<file path="config.mk">
export PLATFORM = ihp-sg13g2
export DESIGN_NAME = countdown_ctrl
export DESIGN_NICKNAME = d
export VERILOG_FILES = /design/src/rtl/countdown_ctrl.sv
export SDC_FILE = /design/constraint.sdc
export NUM_CORES = 1
export LEC_CHECK = 0
export ABC_AREA = 1
export BUFFER_PORTS_ARGS = -buffer_cell sg13g2_buf_2
export CORE_AREA = 18 18 193 196
export CTS_BUF_LIST = sg13g2_buf_4
export DETAILED_ROUTE_END_ITERATION = 10
export DIE_AREA = 0 0 211 214
export GPL_ROUTABILITY_DRIVEN = 0
export GPL_TIMING_DRIVEN = 0
export SYNTH_ARGS = -nofsm -noshare
export SYNTH_HDL_FRONTEND = slang
export SYNTH_SLANG_ARGS = --single-unit
</file>
<file path="constraint.sdc">
create_clock -name clock -period 3.4 [get_ports clock]
set_input_delay 0.68 -clock clock [delete_from_list [all_inputs] [get_ports clock]]
set_output_delay 0.68 -clock clock [all_outputs]
set_load 0.02 [all_outputs]
</file>
<file path="src/rtl/countdown_ctrl.sv">
// Control stage for a cascaded BCD countdown (mins:tens:units).
// Debounces the start/load buttons, prescales the system clock into a
// countdown tick, chains borrows into per-digit count enables and raises
// done once the counters have sat at 00:00 for a full tick period.
module countdown_ctrl #(
    parameter int CLK_HZ          = 50_000_000,
    parameter int TICK_HZ         = 1,
    parameter int DEBOUNCE_CYCLES = 1_000_000
) (
    input  logic       clock,
    input  logic       reset_n,
    input  logic       btn_start,
    input  logic       btn_load,
    input  logic       zero_units,
    input  logic       zero_tens,
    input  logic       zero_mins,
    output logic       load,
    output logic       tick_units,
    output logic       tick_tens,
    output logic       tick_mins,
    output logic       running,
    output logic       done,
    output logic [2:0] state
);

    localparam int TICK_DIV = CLK_HZ / TICK_HZ;
    localparam int PW       = (TICK_DIV > 2) ? $clog2(TICK_DIV) : 1;
    localparam int DW       = $clog2(DEBOUNCE_CYCLES + 1);

    typedef enum logic [2:0] {
        IDLE   = 3'b000,
        LOADED = 3'b001,
        RUN    = 3'b010,
        PAUSE  = 3'b011,
        DONE   = 3'b100
    } state_t;

    // Bit 1 is the load button, bit 0 the start button.
    logic [1:0] btn_raw;
    logic [1:0] press_pulse;
    logic       load_press;
    logic       start_press;

    assign btn_raw     = {btn_load, btn_start};
    assign load_press  = press_pulse[1];
    assign start_press = press_pulse[0];

    // One synchronizer + debouncer per button; only a debounced rising edge
    // produces a one-cycle press pulse, releases are silent.
    for (genvar gi = 0; gi < 2; gi++) begin : g_btn
        logic          sync1;
        logic          sync2;
        logic          level;
        logic          pulse;
        logic [DW-1:0] stable_cnt;

        // Synchronize the raw button, then accept a new level only after it
        // has disagreed with the accepted level for DEBOUNCE_CYCLES cycles.
        always_ff @(posedge clock or negedge reset_n) begin
            if (!reset_n) begin
                sync1      <= 1'b0;
                sync2      <= 1'b0;
                level      <= 1'b0;
                pulse      <= 1'b0;
                stable_cnt <= '0;
            end else begin
                sync1 <= btn_raw[gi];
                sync2 <= sync1;
                pulse <= 1'b0;
                if (sync2 == level) begin
                    stable_cnt <= '0;
                end else if (stable_cnt == DW'(DEBOUNCE_CYCLES - 1)) begin
                    level      <= sync2;
                    pulse      <= sync2;
                    stable_cnt <= '0;
                end else begin
                    stable_cnt <= stable_cnt + 1'b1;
                end
            end
        end

        assign press_pulse[gi] = pulse;
    end

    state_t        state_q;
    state_t        state_d;
    logic [PW-1:0] presc_q;
    logic [PW-1:0] presc_d;
    logic          load_d;
    logic          tick_units_d;
    logic          tick_tens_d;
    logic          tick_mins_d;
    logic          all_zero;

    assign all_zero = zero_units & zero_tens & zero_mins;
    assign state    = state_q;

    // Next-state logic: load overrides everything; in RUN the prescaler's
    // terminal count either finishes (counters at 00:00) or issues a tick
    // whose borrow chain follows the zero flags sampled in that same cycle.
    always_comb begin
        state_d      = state_q;
        presc_d      = presc_q;
        load_d       = 1'b0;
        tick_units_d = 1'b0;
        tick_tens_d  = 1'b0;
        tick_mins_d  = 1'b0;
        if (load_press) begin
            load_d  = 1'b1;
            state_d = LOADED;
            presc_d = '0;
        end else begin
            case (state_q)
                LOADED: begin
                    if (start_press) begin
                        state_d = all_zero ? DONE : RUN;
                        presc_d = '0;
                    end
                end
                RUN: begin
                    if (presc_q == PW'(TICK_DIV - 1)) begin
                        presc_d = '0;
                        if (all_zero) begin
                            state_d = DONE;
                        end else begin
                            tick_units_d = 1'b1;
                            tick_tens_d  = zero_units;
                            tick_mins_d  = zero_units & zero_tens;
                            if (start_press) state_d = PAUSE;
                        end
                    end else begin
                        presc_d = presc_q + 1'b1;
                        if (start_press) state_d = PAUSE;
                    end
                end
                PAUSE: begin
                    if (start_press) state_d = RUN;
                end
                default: begin
                end
            endcase
        end
    end

    // State, prescaler and every output are registered so the counters see
    // clean single-cycle enables.
    always_ff @(posedge clock or negedge reset_n) begin
        if (!reset_n) begin
            state_q    <= IDLE;
            presc_q    <= '0;
            load       <= 1'b0;
            tick_units <= 1'b0;
            tick_tens  <= 1'b0;
            tick_mins  <= 1'b0;
            running    <= 1'b0;
            done       <= 1'b0;
        end else begin
            state_q    <= state_d;
            presc_q    <= presc_d;
            load       <= load_d;
            tick_units <= tick_units_d;
            tick_tens  <= tick_tens_d;
            tick_mins  <= tick_mins_d;
            running    <= (state_d == RUN);
            done       <= (state_d == DONE);
        end
    end

endmodule

</file>
<file path="ihp-sg13g2_excerpts/config.mk">
# Some lines of ihp-sg13g2/config.mk
# The design's config.mk overrides what is set with ?=.
export DONT_USE_CELLS += \
sg13g2_lgcp_1 \
sg13g2_sighold \
sg13g2_slgcp_1 \
sg13g2_dfrbp_2
export IO_PLACER_V ?= Metal2
export IO_PLACER_H ?= Metal3
export CORE_MARGIN ?= 17.5
export PLACE_DENSITY ?= 0.65
export MIN_ROUTING_LAYER    ?= Metal2
export MAX_ROUTING_LAYER    ?= Metal5
</file>
<file path="ihp-sg13g2_excerpts/tech.lef">
# Some lines of ihp-sg13g2/lef/sg13g2_tech.lef
LAYER Metal2
  TYPE ROUTING ;
  DIRECTION VERTICAL ;
  PITCH 0.48 ;
  WIDTH 0.20 ;
END Metal2
LAYER Metal3
  TYPE ROUTING ;
  DIRECTION HORIZONTAL ;
  PITCH 0.42 ;
  WIDTH 0.20 ;
END Metal3
LAYER Metal4
  TYPE ROUTING ;
  DIRECTION VERTICAL ;
  PITCH 0.48 ;
  WIDTH 0.20 ;
END Metal4
LAYER Metal5
  TYPE ROUTING ;
  DIRECTION HORIZONTAL ;
  PITCH 0.42 ;
  WIDTH 0.20 ;
END Metal5
# Some lines of ihp-sg13g2/lef/sg13g2_stdcell.lef
SITE CoreSite
  CLASS CORE ;
  SIZE 0.48 BY 3.78 ;
END CoreSite
</file>
<file path="ihp-sg13g2_excerpts/setRC.tcl">
# Some lines of ihp-sg13g2/setRC.tcl
# kohm/um and pF/um, for estimates until the routed wires are extracted.
set_layer_rc -layer Metal2 -resistance 2.53519E-03 -capacitance 1.69121E-04
set_layer_rc -layer Metal3 -resistance 1.54329E-03 -capacitance 1.82832E-04
set_layer_rc -layer Metal4 -resistance 6.31424E-04 -capacitance 1.66454E-04
set_layer_rc -layer Metal5 -resistance 6.84051E-04 -capacitance 8.57431E-05
set_wire_rc -signal -resistance 2.07259E-03 -capacitance 1.73072E-04
set_wire_rc -clock -resistance 2.48603E-03 -capacitance 1.44812E-04
</file>
<file path="ihp-sg13g2_excerpts/cells.lib">
/* Excerpt of the cell library that the flow read, with its values unchanged. Cells: for some kinds
   of gate, the type with the most total area after synthesis of the first run. Some cells of the
   worst setup path after layout of the first run are included. Some of that path's arcs have their
   delay table, in full. Other cells, attributes and tables are omitted. */
/* ihp-sg13g2/lib/sg13g2_stdcell_typ_1p20V_25C.lib */
library (sg13g2_stdcell_typ_1p20V_25C) {
  delay_model : table_lookup;
  capacitive_load_unit (1,pf);
  leakage_power_unit : "1pW";
  time_unit : "1ns";
  voltage_unit : "1V";
  input_threshold_pct_fall : 50;
  input_threshold_pct_rise : 50;
  nom_temperature : 25;
  nom_voltage : 1.2;
  output_threshold_pct_fall : 50;
  output_threshold_pct_rise : 50;
  slew_lower_threshold_pct_fall : 20;
  slew_lower_threshold_pct_rise : 20;
  slew_upper_threshold_pct_fall : 80;
  slew_upper_threshold_pct_rise : 80;
  operating_conditions (sg13g2_stdcell_typ_1p20V_25C) {
    process : 1;
    temperature : 25;
    voltage : 1.2;
  }
  lu_table_template (TIMING_DELAY_7x7ds1) {
    variable_1 : input_net_transition;
    variable_2 : total_output_net_capacitance;
  }
  cell (sg13g2_buf_1) {
    area : 7.2576;
    pin (X) {
      direction : "output";
      function : "A";
      max_capacitance : 0.3;
      timing () {
        related_pin : "A";
        timing_sense : positive_unate;
        timing_type : combinational;
        cell_rise (TIMING_DELAY_7x7ds1) {
          index_1 ("0.0186, 0.0966, 0.174, 0.3294, 0.6408, 1.263, 2.5074");
          index_2 ("0.001, 0.0234, 0.039, 0.0648, 0.108, 0.18, 0.3");
          values ( \
            "0.0497009, 0.115315, 0.158891, 0.230819, 0.350969, 0.551218, 0.884669", \
            "0.0829743, 0.149228, 0.192875, 0.26469, 0.385024, 0.585176, 0.91895", \
            "0.103788, 0.170779, 0.214343, 0.286279, 0.406452, 0.606907, 0.940268", \
            "0.132908, 0.202704, 0.246186, 0.317797, 0.437829, 0.63809, 0.971759", \
            "0.172056, 0.249008, 0.292117, 0.363637, 0.483223, 0.683356, 1.01661", \
            "0.224761, 0.315172, 0.358203, 0.429152, 0.5489, 0.747993, 1.08054", \
            "0.295565, 0.406667, 0.45348, 0.525325, 0.64542, 0.845755, 1.1786" \
          );
        }
      }
    }
    pin (A) {
      direction : "input";
      capacitance : 0.00226339;
    }
  }
  cell (sg13g2_dfrbpq_1) {
    area : 48.9888;
    cell_leakage_power : 510.516;
    pin (Q) {
      direction : "output";
      function : "IQ";
      max_capacitance : 0.3;
      timing () {
        related_pin : "CLK";
        timing_sense : non_unate;
        timing_type : rising_edge;
        cell_fall (TIMING_DELAY_7x7ds1) {
          index_1 ("0.0186, 0.0966, 0.174, 0.3294, 0.6408, 1.263, 2.5074");
          index_2 ("0.001, 0.0234, 0.039, 0.0648, 0.108, 0.18, 0.3");
          values ( \
            "0.154285, 0.209118, 0.243731, 0.300859, 0.396453, 0.555453, 0.820278", \
            "0.191894, 0.246853, 0.281603, 0.338701, 0.434144, 0.593605, 0.857955", \
            "0.217177, 0.272107, 0.306819, 0.363899, 0.459339, 0.618299, 0.883161", \
            "0.253708, 0.308658, 0.343414, 0.400468, 0.495945, 0.654813, 0.919667", \
            "0.304544, 0.359502, 0.394272, 0.451322, 0.546755, 0.705678, 0.97054", \
            "0.373717, 0.428682, 0.463415, 0.520528, 0.615938, 0.774976, 1.03977", \
            "0.460282, 0.51517, 0.549932, 0.607023, 0.702482, 0.861511, 1.12629" \
          );
        }
      }
    }
    pin (CLK) {
      direction : "input";
      capacitance : 0.00276968;
    }
    pin (D) {
      direction : "input";
      capacitance : 0.00141962;
    }
    pin (RESET_B) {
      direction : "input";
      capacitance : 0.00508666;
    }
    ff (IQ,IQN) {
      clear : "RESET_B'";
      clocked_on : "CLK";
      next_state : "D";
    }
  }
  cell (sg13g2_inv_1) {
    area : 5.4432;
    cell_leakage_power : 63.0032;
    pin (Y) {
      direction : "output";
      function : "!(A)";
      max_capacitance : 0.3;
      timing () {
        related_pin : "A";
        timing_sense : negative_unate;
        timing_type : combinational;
        cell_rise (TIMING_DELAY_7x7ds1) {
          index_1 ("0.0186, 0.0966, 0.174, 0.3294, 0.6408, 1.263, 2.5074");
          index_2 ("0.001, 0.0234, 0.039, 0.0648, 0.108, 0.18, 0.3");
          values ( \
            "0.0205647, 0.0848969, 0.128137, 0.199515, 0.318905, 0.518173, 0.849492", \
            "0.0398334, 0.127379, 0.172342, 0.243951, 0.363448, 0.563548, 0.894211", \
            "0.0494593, 0.16103, 0.211237, 0.285953, 0.405855, 0.604919, 0.93662", \
            "0.06145, 0.213087, 0.276414, 0.363301, 0.491278, 0.693125, 1.02497", \
            "0.0755205, 0.288689, 0.374069, 0.487653, 0.64212, 0.86334, 1.20383", \
            "0.0904964, 0.386189, 0.508826, 0.663145, 0.869187, 1.1435, 1.52963", \
            "0.103076, 0.507299, 0.680755, 0.904929, 1.19043, 1.56201, 2.05537" \
          );
        }
      }
    }
    pin (A) {
      direction : "input";
      capacitance : 0.00286745;
    }
  }
  cell (sg13g2_nand2_1) {
    area : 7.2576;
    cell_leakage_power : 81.2456;
    pin (Y) {
      direction : "output";
      function : "!(A*B)";
      max_capacitance : 0.3;
    }
    pin (A) {
      direction : "input";
      capacitance : 0.00288593;
    }
    pin (B) {
      direction : "input";
      capacitance : 0.00297812;
    }
  }
  cell (sg13g2_nor2_1) {
    area : 7.2576;
    cell_leakage_power : 82.9235;
    pin (Y) {
      direction : "output";
      function : "!(A+B)";
      max_capacitance : 0.3;
    }
    pin (A) {
      direction : "input";
      capacitance : 0.00304068;
    }
    pin (B) {
      direction : "input";
      capacitance : 0.00291906;
    }
  }
}
</file>
# Use of the excerpt's cells after synthesis of the first run
# synth_cell_usage
cell_type,n,area_um2
dfrbpq_1,83,4066.1
nor2_1,81,587.9
inv_1,69,375.6
nand2_1,42,304.8
buf_1,4,29.0
types not in the excerpt (16),155,1544.0
all cells,434,6907.4

# Cell delays on the worst setup path of the routed design of the first run
# With extracted wires. A load is pins plus wire; the timer also models wire resistance, so a delay can differ from the table's value at that load.
# layout_path_start
path_kind,reg2reg
launch_clock_arrival_ns,0.2882
# layout_path_arcs
cell_type,pins,edge_in_out,wire_delay_in_ns,input_transition_ns,load_cap_pF,cell_delay_ns,t_out_ns
dfrbpq_1,CLK to Q,rise to fall,0.0000,0.0479,0.0130,0.1976,0.4859
inv_1,A to Y,fall to rise,0.0001,0.0480,0.0194,0.0879,0.5739
nand2b_1,B to Y,rise to fall,0.0001,0.0894,0.0083,0.0934,0.6674
nor2_1,B to Y,fall to rise,0.0001,0.0655,0.0290,0.2213,0.8888
nor2_1,A to Y,rise to fall,0.0006,0.2500,0.0091,0.1155,1.0049
buf_1,A to X,fall to fall,0.0000,0.0778,0.0108,0.1022,1.1071
buf_1,A to X,fall to fall,0.0000,0.0432,0.0401,0.1559,1.2630
inv_1,A to Y,fall to rise,0.0004,0.1290,0.0117,0.0904,1.3538
buf_1,A to X,rise to rise,0.0001,0.0736,0.0496,0.2120,1.5659
nand2_1,B to Y,rise to fall,0.0003,0.2064,0.0104,0.1323,1.6986
nor3_1,C to Y,fall to rise,0.0001,0.0947,0.0138,0.1961,1.8947
nand2_1,A to Y,rise to fall,0.0002,0.2073,0.0047,0.0932,1.9881
a221oi_1,B1 to Y,fall to rise,0.0000,0.0685,0.0033,0.1337,2.1218
# layout_path_end
t_arrival_ns,2.1219
required_ns,3.5523
path_slack_ns,1.4305

==> results of run 1 <==
worst max-delay path, delay by kind of cell, from the launching register on:
kind,cells,cell delay [ns]
simple gates,6,0.85
buf+inv,5,0.65
flops,1,0.20
compound gates,1,0.13
where the power goes:
part | switching, mW | internal, mW
Clock | 0.226 | 0.194
Sequential | 0.00247 | 1.32
Combinational | 0.0219 | 0.00780
path summary, 6_finish.rpt:
path	slack, ns	endpoint
setup / recovery	1.43	presc_q[18]$_DFFE_PN0P_
hold / removal	0.19	g_btn[1].sync2$_DFF_PN0_
setup reg to reg	1.43	presc_q[18]$_DFFE_PN0P_
hold reg to reg	0.19	g_btn[1].sync2$_DFF_PN0_
max in group asynchronous	2.20	presc_q[12]$_DFFE_PN0P_
min in group asynchronous	0.87	g_btn[0].stable_cnt[1]$_DFF_PN0_
metal layers:
metal	part of all wire [%]	vias up	routed length (um)	track usage [%]
Metal1	-	1616	-	-
Metal5	0	-	0	0
Metal4	0.87	0	89	0
Metal2	55	1233	5660	8.20
Metal3	44	18	4480	5.33
placed cells by master (no fill, tap or decap):
cell type and instances:
nand3_1 15, nor3_1 56, a22oi_1 1, nor4_1 3, buf_2 15, buf_4 17, nand4_1 14, nand2b_1 3
nor2_2 3, and2_1 9, nor2_1 81, nor2b_1 6, xor2_1 2, nand2_1 42, a221oi_1 2, nor3_2 10
buf_1 25, nand3b_1 1, o21ai_1 15, nand2_2 1, dfrbpq_1 83, a21oi_1 14, inv_1 82
synthesized netlist by cell type:
library cell	n	share of area [%]
a21oi_1	14	1.8
a221oi_1	2	0.42
a22oi_1	1	0.16
and2_1	9	1.2
buf_1	4	0.42
dfrbpq_1	83	59
inv_1	69	5.4
nand2_1	42	4.4
nand2_2	1	0.16
nand2b_1	3	0.39
nand3_1	15	2.0
nand3b_1	1	0.18
nand4_1	14	2.2
nor2_1	81	8.5
nor2_2	3	0.47
nor2b_1	6	0.79
nor3_1	56	7.4
nor3_2	10	2.4
nor4_1	3	0.47
o21ai_1	15	2.0
xor2_1	2	0.42
state kept, by name, indices dropped and copies added, names as in the netlist:
register,flops
done,1
g_btn.level,2
g_btn.pulse,2
g_btn.stable_cnt,40
g_btn.sync1,2
g_btn.sync2,2
load,1
presc_q,26
running,1
state,3
tick_mins,1
tick_tens,1
tick_units,1
layout make-up:
cell class / instances / share of cell area (%)
Inverter: 69 / 5.00
Sequential cell: 83 / 54.1
Timing Repair Buffer: 36 / 3.84
Multi-Input combinational cell: 278 / 32.4
Clock inverter: 13 / 0.942
Buffer: 4 / 0.386
Clock buffer: 17 / 3.28
logic make-up (layout without fill, tap and decap cells):
logic type | count (synthesis) | in the layout | synth area share [%]
compound gates | 32 | 32 | 4.39
xor+xnor | 2 | 2 | 0.420
flops | 83 | 83 | 58.9
simple gates | 244 | 244 | 30.5
buf+inv | 73 | 139 | 5.86
through the flow:
stage                     util [%]  instance area, um2  cells  setup slack (ns)
after global routing          24.7                7510    500              1.21
after floorplan                  -                6910    434              1.85
after detailed placement      23.7                7200    470              1.45
after CTS                     24.7                7510    500              1.42
final                         24.7                7510    500              1.43
after global placement        23.2                7040    449              1.38
==> reports/metrics.cfg, run 1 <==
[outcome]
status=finished, violations left
violations=max-fanout violations

[timing]
fin_crit_sh_pct=57.9
finalHoldViolations=0
hold_slack_ns=0.192
finClkSkew_ns=0.00772
drv_slew=0
rsz0062_at_grt=false
timing.slew.headroom_pct=90.0
drv_fanout=1
worstMarginPinSlew_ns=0.250
setup_viol=0
fin_tns_setup_ns=0
fmaxAchievable_ghz=0.508
period_minus_slack_ns=1.97

[logic_synthesis]
ys_seq_elements=83
yosys_warnings=1
syn_nets=441
avgSynthCellArea_um2=15.9
synthDistinctLibCells=21
yosysSeqAreaShare_pct=58.9
postSynthCellCount=434
syn_area_um2=6910

[clock_network]
clk_latency_ns=0.29
htreeDepth=4
cts_made_buffers=17
cts_buffer_depth=2
postCtsHoldBufs=0
clkTransAtPathRegs_ns=0.05
cts_setup_buffers=0
cts_sinks=83
ctsRootBufferMaster=buf_4
cts_tree=done
cts_resized=0

[hold_path]
hold_depth=0
hold_path.class=reg2reg
hp-start=g_btn[1].sync1$_DFF_PN0_

[setup_path]
critPathMostFrequentCell=buf_1
end_kind=flop
reg2regPathDepth=12
cp.arrival_ns=2.12
cp_max_fo=8
critical_path.startpoint=state[2]$_DFF_PN0_
critPathMaxStageDelay_ns=0.22
critical_path_class=reg2reg
cp_cell_sequence=inv_1 > nand2b_1 > nor2_1 > nor2_1 > buf_1 > buf_1 > inv_1 > buf_1 > nand2_1 > nor3_1 > nand2_1 > a221oi_1
start_kind=flop
cp_slowest_cell=nor2_1
r2r_start=state[2]$_DFF_PN0_
required_ns=3.55

[global_routing]
grt_pass1_vias=2986
grtUsageTotal_pct=3.30
grt_pass1_wl_um=17400
gr-total-overflow=0
grt_antenna_before_repair=0
grt_max_degree=17

[power]
power.leakage_nw=1440
power_density_nw_per_um2=236
total_power_mw=1.77
ir_drop_mv=2.20

[run]
drv_cap=0

[cells_and_area]
regArea_um2=4070
drive_gt1_share_pct=9.20
multi_input_area_um2=2440
diodes=0
fillCellCount=2113
finalNetCount=496
syn2layout_area_growth_pct=8.77

[routing]
antenna_left=0
viasPerCell=5.73
route.detailed.drc=0
num_vias=2867
dr.pass1.iters=4
wl_um=10200
drt_iter0_drc=104
wl_per_cell_um=20.5

[die]
die_x_um=211
initial_core_util_pct=22.7
fp.dieArea_um2=45200
coreArea_um2=30400
rows=46
io_pins=16
well_tap_count=0
die-height_um=214

[place]
port_buffers=15
hpwlAfterDp_um=7730

Power figures use the tool's default switching activity.
==> inputs of run 2 (changes only) <==
==> constraint.sdc (replaced) <==
create_clock -name clock -period 1.8 [get_ports clock]
set_input_delay 0.36 -clock clock [delete_from_list [all_inputs] [get_ports clock]]
set_output_delay 0.36 -clock clock [all_outputs]
set_load 0.02 [all_outputs]
==> run 2 against run 1 <==
Against the previous run: the run still ends with max-fanout violations unresolved; wire length is 5.7% higher; global-route usage hardly changed; cell count is 7.6% higher; first-iteration DRC count is 19% higher; fmax is 9.6% higher; sequential share of layout area is 2.2 points lower; clock skew hardly changed; largest power group unchanged.
==> reports/metrics.cfg, run 2 (synthesis results as in run 1) <==
[power]
power_density_nw_per_um2=428  ; was 236 nW/um2
total_power_mw=3.35  ; was 1.77 mW
ir_drop_mv=4.44  ; was 2.20 mV
power.leakage_nw=1430  ; was 1440 nW

[global_routing]
gr-total-overflow=0  ; unchanged
grtUsageTotal_pct=3.30  ; about the same
use_metal4_pct=0  ; unchanged
grt_busiest_layer=Metal2  ; unchanged
grtUsagemetal3_pct=5.33  ; unchanged
metal2_usage_pct=8.21  ; was 8.20%
grt_max_degree=17  ; unchanged
grt_antenna_before_repair=0  ; unchanged
grt_pass1_wl_um=17400  ; about the same
grt_pass1_vias=2988  ; was 2,986

[routing]
viasPerCell=5.60  ; was 5.73
metal2Wirelength_um=6120  ; was 5660 um
drt_iter0_drc=124  ; was 104
antenna_left=0  ; unchanged
route.detailed.drc=0  ; unchanged
wl_um=10800  ; was 10,200 um
wl_per_cell_um=20.1  ; was 20.5 um
dr_wl_metal4_um=88  ; was 89 um
dr.pass1.iters=4  ; unchanged
route.metal3.wl_um=4600  ; was 4480 um
num_vias=3012  ; was 2,867

[clock_network]
cts_made_buffers=17  ; unchanged
cts_tree=done  ; unchanged
ctsRootBufferMaster=buf_4  ; unchanged
cts_sinks=83  ; unchanged
clkTransAtPathRegs_ns=0.05  ; about the same
htreeDepth=4  ; unchanged
clk_latency_ns=0.30  ; was 0.29 ns
cts_buffer_depth=2  ; unchanged

[timing]
timing.slew.headroom_pct=90.1  ; was 90.0%
hold_slack_ns=0.154  ; was 0.192 ns
drv_fanout=1  ; unchanged
rsz0062_at_grt=true  ; was false
fmaxAchievable_ghz=0.556  ; was 0.508 GHz
finClkSkew_ns=0.00732  ; was 0.00772 ns
fin_crit_sh_pct=99.9  ; was 57.9%
worstMarginPinSlew_ns=0.248  ; was 0.250 ns
drv_slew=0  ; unchanged
setup_viol=0  ; unchanged
period_minus_slack_ns=1.80  ; was 1.97 ns
finalHoldViolations=0  ; unchanged

[die]
fp.dieArea_um2=45200  ; unchanged
rows=46  ; unchanged
die-height_um=214  ; unchanged
coreArea_um2=30400  ; unchanged
die_x_um=211  ; unchanged
io_pins=16  ; unchanged
initial_core_util_pct=22.7  ; unchanged
well_tap_count=0  ; unchanged

[setup_path]
reg2regPathDepth=11  ; was 12
cp_cell_sequence=nand2_2 > nor3_2 > nand4_1 > nor3_2 > nand3_1 > nor3_2 > nand3_1 > buf_1 > nor3_2 > nand3_1 > a21oi_1  ; was inv_1 > nand2b_1 > nor2_1 > nor2_1 > buf_1 > buf_1 > inv_1 > buf_1 > nand2_1 > nor3_1 > nand2_1 > a221oi_1
start_kind=flop  ; unchanged
cp.arrival_ns=1.96  ; was 2.12 ns
end_kind=flop  ; unchanged
critPathMaxStageDelay_ns=0.20  ; was 0.22 ns
regToRegEndpoint=g_btn[0].stable_cnt[19]$_DFF_PN0_  ; was presc_q[18]$_DFFE_PN0P_
cp_slowest_cell=dfrbpq_2  ; was nor2_1
r2r_start=g_btn[0].stable_cnt[1]$_DFF_PN0_  ; was state[2]$_DFF_PN0_
cp_max_fo=4  ; was 8
required_ns=1.96  ; was 3.55 ns
critical_path_class=reg2reg  ; unchanged
critPathMostFrequentCell=nor3_2  ; was buf_1
r2r_slack_ns=0.003  ; was 1.43 ns

[run]
drv_cap=0  ; unchanged

[hold_path]
hold_path.class=in2reg  ; was reg2reg
hp-start=btn_start  ; was g_btn[1].sync1$_DFF_PN0_
hold_depth=1  ; was 0
worstHoldEndpoint=g_btn[0].sync1$_DFF_PN0_  ; was g_btn[1].sync2$_DFF_PN0_

[place]
port_buffers=15  ; unchanged
hpwlAfterDp_um=7730  ; unchanged

[outcome]
violations=max-fanout violations  ; unchanged
status=finished, violations left  ; unchanged

[cells_and_area]
drive_gt1_share_pct=11.5  ; was 9.20%
diodes=0  ; unchanged
syn2layout_area_growth_pct=13.6  ; was 8.77%
final_cell_mix=inv_1 (82), dfrbpq_1 (80), nor2_1 (79)  ; was dfrbpq_1 (83), inv_1 (82), nor2_1 (81)
final_common_cell=inv_1  ; was dfrbpq_1
largest_register_ff_count=40  ; unchanged
finalNetCount=534  ; was 496
top_register=g_btn.stable_cnt  ; unchanged

-- run 2: cell type report --
| class | instances | area (um2) |
|---|---|---|
| Fill cell | 2102 | 22500 |
| Sequential cell | 83 | 4070 |
| Multi-Input combinational cell | 278 | 2480 |
| Timing Repair Buffer | 74 | 570 |
| Inverter | 69 | 376 |
| Clock buffer | 17 | 247 |
| Clock inverter | 13 | 70.8 |
| Buffer | 4 | 29.0 |
-- run 2: what timing repair did --
action                                  in CTS  in global routing
setup buffers                                1                 37
hold buffers                                 0                  0
gates resized for setup                      2                 14
endpoints found under the setup margin       5                 15
pin swaps                                    1                 25
-- run 2: power breakdown --
group | switching [mW] | total, mW | internal [mW]
Clock | 0.434 | 0.802 | 0.366
Sequential | 0.00483 | 2.49 | 2.49
Combinational | 0.0427 | 0.0585 | 0.0158
Total | 0.482 | 3.35 | 2.87
-- run 2: how the worst max path moves through the flow --
stage	slack, ns	from	depth (start not counted)	end
3_5_place_dp	-0.15	state[2]$_DFF_PN0_	12	presc_q[18]$_DFFE_PN0P_
4_1_cts	0.003	state[2]$_DFF_PN0_	12	presc_q[18]$_DFFE_PN0P_
5_1_grt	-0.17	g_btn[0].stable_cnt[1]$_DFF_PN0_	11	g_btn[0].stable_cnt[19]$_DFF_PN0_
6_report	0.003	g_btn[0].stable_cnt[1]$_DFF_PN0_	11	g_btn[0].stable_cnt[19]$_DFF_PN0_
3_3_place_gp	-0.008	state[2]$_DFF_PN0_	10	presc_q[18]$_DFFE_PN0P_
2_1_floorplan	0.25	g_btn[1].stable_cnt[0]$_DFF_PN0_	11	g_btn[1].stable_cnt[19]$_DFF_PN0_
-- run 2: per-stage QoR --
stage	worst slack (ns)	utilization, %	TNS [ns]	cell area (um2)	instances
6_report	0.00268	25.8	0	7850	538
3_3_place_gp	-0.00798	23.2	-0.00798	7040	449
4_1_cts	0.00289	24.8	0	7530	501
2_1_floorplan	0.247	-	0	6910	434
3_5_place_dp	-0.150	23.7	-0.196	7200	470
5_1_grt	-0.168	25.8	-0.675	7850	538
-- run 2: worst max-delay path: cells and delay by family, from the launching register on --
family	cells	cell delay [ns]
compound gates	1	0.07
buf+inv	1	0.11
flops	1	0.20
simple gates	9	1.28
-- run 2: metal layers --
| layer | vias up | part of all wire, % |
|---|---|---|
| Metal1 | 1696 | - |
| Metal2 | 1291 | 57 |
| Metal3 | 25 | 43 |
| Metal4 | 0 | 0.81 |
| Metal5 | - | 0 |
==> inputs of run 3 (changes only) <==
==> constraint.sdc (replaced) <==
create_clock -name clock -period 1.5 [get_ports clock]
set_input_delay 0.3 -clock clock [delete_from_list [all_inputs] [get_ports clock]]
set_output_delay 0.3 -clock clock [all_outputs]
set_load 0.02 [all_outputs]
==> run 3 against run 2 <==
Against the previous run: the run ends with max-fanout violations, negative setup slack unresolved; wire length grew 6.1%; clock skew shrank 0.0028 ns; clock power grew 19%; non-clock buffer count grew 26; cell count grew 4.8%; worst setup slack lost 0.075 ns; critical endpoint is now g_btn[1].stable_cnt[17]$_DFF_PN0_; sequential share of layout area shrank 2.2 points; design area grew 4.9%; first-iteration DRC count shrank 24%.
==> reports/metrics.cfg, run 3 (synthesis results as in run 1) <==
[outcome]
status=finished, violations left  ; unchanged
violations=max-fanout violations, negative setup slack  ; was max-fanout violations

[routing]
wl_um=11500  ; was 10,800 um
drt_iter0_drc=94  ; was 124
dr.pass1.iters=4  ; unchanged
viasPerCell=5.62  ; was 5.60
wl_per_cell_um=20.3  ; was 20.1 um
num_vias=3169  ; was 3,012
antenna_left=0  ; unchanged
route.detailed.drc=0  ; unchanged

[power]
p_seq_share_pct=74.3  ; was 74.4%
power_switching_mw=0.578  ; was 0.482 mW
ir_drop_mv=5.83  ; was 4.44 mV
clkPwrFrac_pct=23.8  ; was 23.9%
p_comb_share_pct=1.9  ; was 1.7%
power.leakage_nw=1410  ; was 1430 nW
power_density_nw_per_um2=490  ; was 428 nW/um2
internal-power_mw=3.45  ; was 2.87 mW
swShare_pct=14.3  ; was 14.4%

[place]
port_buffers=15  ; unchanged
hpwlAfterDp_um=7710  ; was 7730 um
post-place-ws_ns=-0.459  ; was -0.150 ns

[clock_network]
clkTransAtPathRegs_ns=0.05  ; about the same
ctsRootBufferMaster=buf_4  ; unchanged
clk_latency_ns=0.29  ; was 0.30 ns
cts_sinks=83  ; unchanged
cts_tree=done  ; unchanged
htreeDepth=4  ; unchanged
postCtsHoldBufs=0  ; unchanged
cts_buffer_depth=2  ; unchanged
cts_made_buffers=17  ; unchanged

[setup_path]
regToRegEndpoint=g_btn[1].stable_cnt[17]$_DFF_PN0_  ; was g_btn[0].stable_cnt[19]$_DFF_PN0_
critical_path.startpoint=g_btn[1].stable_cnt[2]$_DFF_PN0_  ; was g_btn[0].stable_cnt[1]$_DFF_PN0_
required_ns=1.66  ; was 1.96 ns
crit_end=g_btn[1].stable_cnt[17]$_DFF_PN0_  ; was g_btn[0].stable_cnt[19]$_DFF_PN0_
r2r_slack_ns=-0.07  ; was 0.003 ns
critical_path_class=reg2reg  ; unchanged
reg2regPathDepth=13  ; was 11
cp_max_fo=3  ; was 4
end_kind=flop  ; unchanged
start_kind=flop  ; unchanged
r2r_start=g_btn[1].stable_cnt[2]$_DFF_PN0_  ; was g_btn[0].stable_cnt[1]$_DFF_PN0_
cp.arrival_ns=1.73  ; was 1.96 ns

[global_routing]
grt_antenna_before_repair=0  ; unchanged
gr-total-overflow=0  ; unchanged
grt_max_degree=17  ; unchanged
grt_pass1_vias=3136  ; was 2,988
grt_pass1_wl_um=18500  ; was 17,400 um
grtUsageTotal_pct=3.50  ; was 3.30%

[timing]
rsz0062_at_grt=true  ; unchanged
fmaxAchievable_ghz=0.636  ; was 0.556 GHz
finalHoldViolations=0  ; unchanged
finClkSkew_ns=0.00454  ; was 0.00732 ns
hold_slack_ns=0.102  ; was 0.154 ns
worst_slack_ns=-0.0719  ; was 0.00268 ns
fin_crit_sh_pct=105  ; was 99.9%
worstMarginPinSlew_ns=0.250  ; was 0.248 ns
setup_viol=8  ; was 0
timing.slew.headroom_pct=90.0  ; was 90.1%
drv_slew=0  ; unchanged
period_minus_slack_ns=1.57  ; was 1.80 ns
drv_fanout=1  ; unchanged

[die]
die_x_um=211  ; unchanged
fp.dieArea_um2=45200  ; unchanged
die-height_um=214  ; unchanged
rows=46  ; unchanged
well_tap_count=0  ; unchanged
coreArea_um2=30400  ; unchanged
initial_core_util_pct=22.7  ; unchanged
io_pins=16  ; unchanged

[cells_and_area]
final_common_cell=buf_1  ; was inv_1
drive_gt1_share_pct=20.4  ; was 11.5%
syn2layout_area_growth_pct=19.1  ; was 13.6%
fillCellCount=2070  ; was 2,102
finalNetCount=560  ; was 534
final_cell_mix=buf_1 (73), inv_1 (72), nor2_1 (71), dfrbpq_1 (71), nor3_1 (47)  ; was inv_1 (82), dfrbpq_1 (80), nor2_1 (79)
largest_register_ff_count=40  ; unchanged
diodes=0  ; unchanged
top_register=g_btn.stable_cnt  ; unchanged

[run]
drv_cap=0  ; unchanged

[hold_path]
hold_path.class=in2reg  ; unchanged

[run 3: routing by layer]
| metal | wire, um | vias to the layer above | track usage, % |
|---|---|---|---|
| Metal1 | - | 1732 | - |
| Metal2 | 6450 | 1390 | 8.76 |
| Metal3 | 4770 | 44 | 5.61 |
| Metal4 | 235 | 3 | 0 |
| Metal5 | 12 | - | 0 |
[run 3: area by class of cell]
type                    count  area, um2  area share [%]
flip-flops and latches     83       4090            49.7
multi-input cells         278       2590            31.5
repair buffers            100        806            9.79
inverters                  69        397            4.83
clock buffers              17        247            3.00
clock inverters            13       70.8           0.860
plain buffers               4       30.8           0.375
[run 3: how the worst min path moves through the flow]
stage | startpoint | endpoint | cells past startpoint
floorplan | g_btn[0].sync1$_DFF_PN0_ | g_btn[0].sync2$_DFF_PN0_ | 0
global placement | g_btn[1].sync1$_DFF_PN0_ | g_btn[1].sync2$_DFF_PN0_ | 0
detailed placement | g_btn[1].sync1$_DFF_PN0_ | g_btn[1].sync2$_DFF_PN0_ | 0
CTS | btn_start | g_btn[0].sync1$_DFF_PN0_ | 1
global route | btn_start | g_btn[0].sync1$_DFF_PN0_ | 1
finish | btn_start | g_btn[0].sync1$_DFF_PN0_ | 1
[run 3: timing repair]
| action | 4_1_cts | 5_1_grt |
|---|---|---|
| gates resized for setup | 31 | 42 |
| setup endpoints to repair | 28 | 33 |
| pin swaps | 37 | 38 |
| setup buffers | 54 | 17 |
[run 3: worst max-delay path, cell delays in order (launching register included)]
cell,delay (ns)
dfrbpq_1,0.20
inv_2,0.04
nor3_2,0.10
nand4_1,0.13
buf_2,0.12
nor3_2,0.10
nand3_1,0.13
nor3_2,0.11
nand3_1,0.14
buf_1,0.11
nor2_2,0.05
and2_1,0.10
nor2_2,0.04
nor3_2,0.07
[run 3: stage by stage]
| step | setup TNS [ns] | cell area (um2) | utilization [%] | power [mW] | instances |
|---|---|---|---|---|---|
| finish | -0.244 | 8230 | 27.1 | 4.03 | 564 |
| global route | -1.64 | 8230 | 27.1 | 4.15 | 564 |
| CTS | -0.787 | 8010 | 26.4 | 4.05 | 552 |
| detailed placement | -4.67 | 7190 | 23.7 | 3.10 | 469 |
| global placement | -13.39 | 7050 | 23.2 | 3.10 | 449 |
| floorplan | -0.0945 | 6910 | - | 3.05 | 434 |
[run 3: power by group through the flow]
stage	clock [mW]	combinational, mW	sequential, mW
floorplan	0	0.0191	3.03
global placement	0	0.0586	3.04
detailed placement	0	0.0698	3.03
CTS	0.981	0.0764	2.99
global route	1.07	0.0872	2.99
finish	0.958	0.0758	3.00
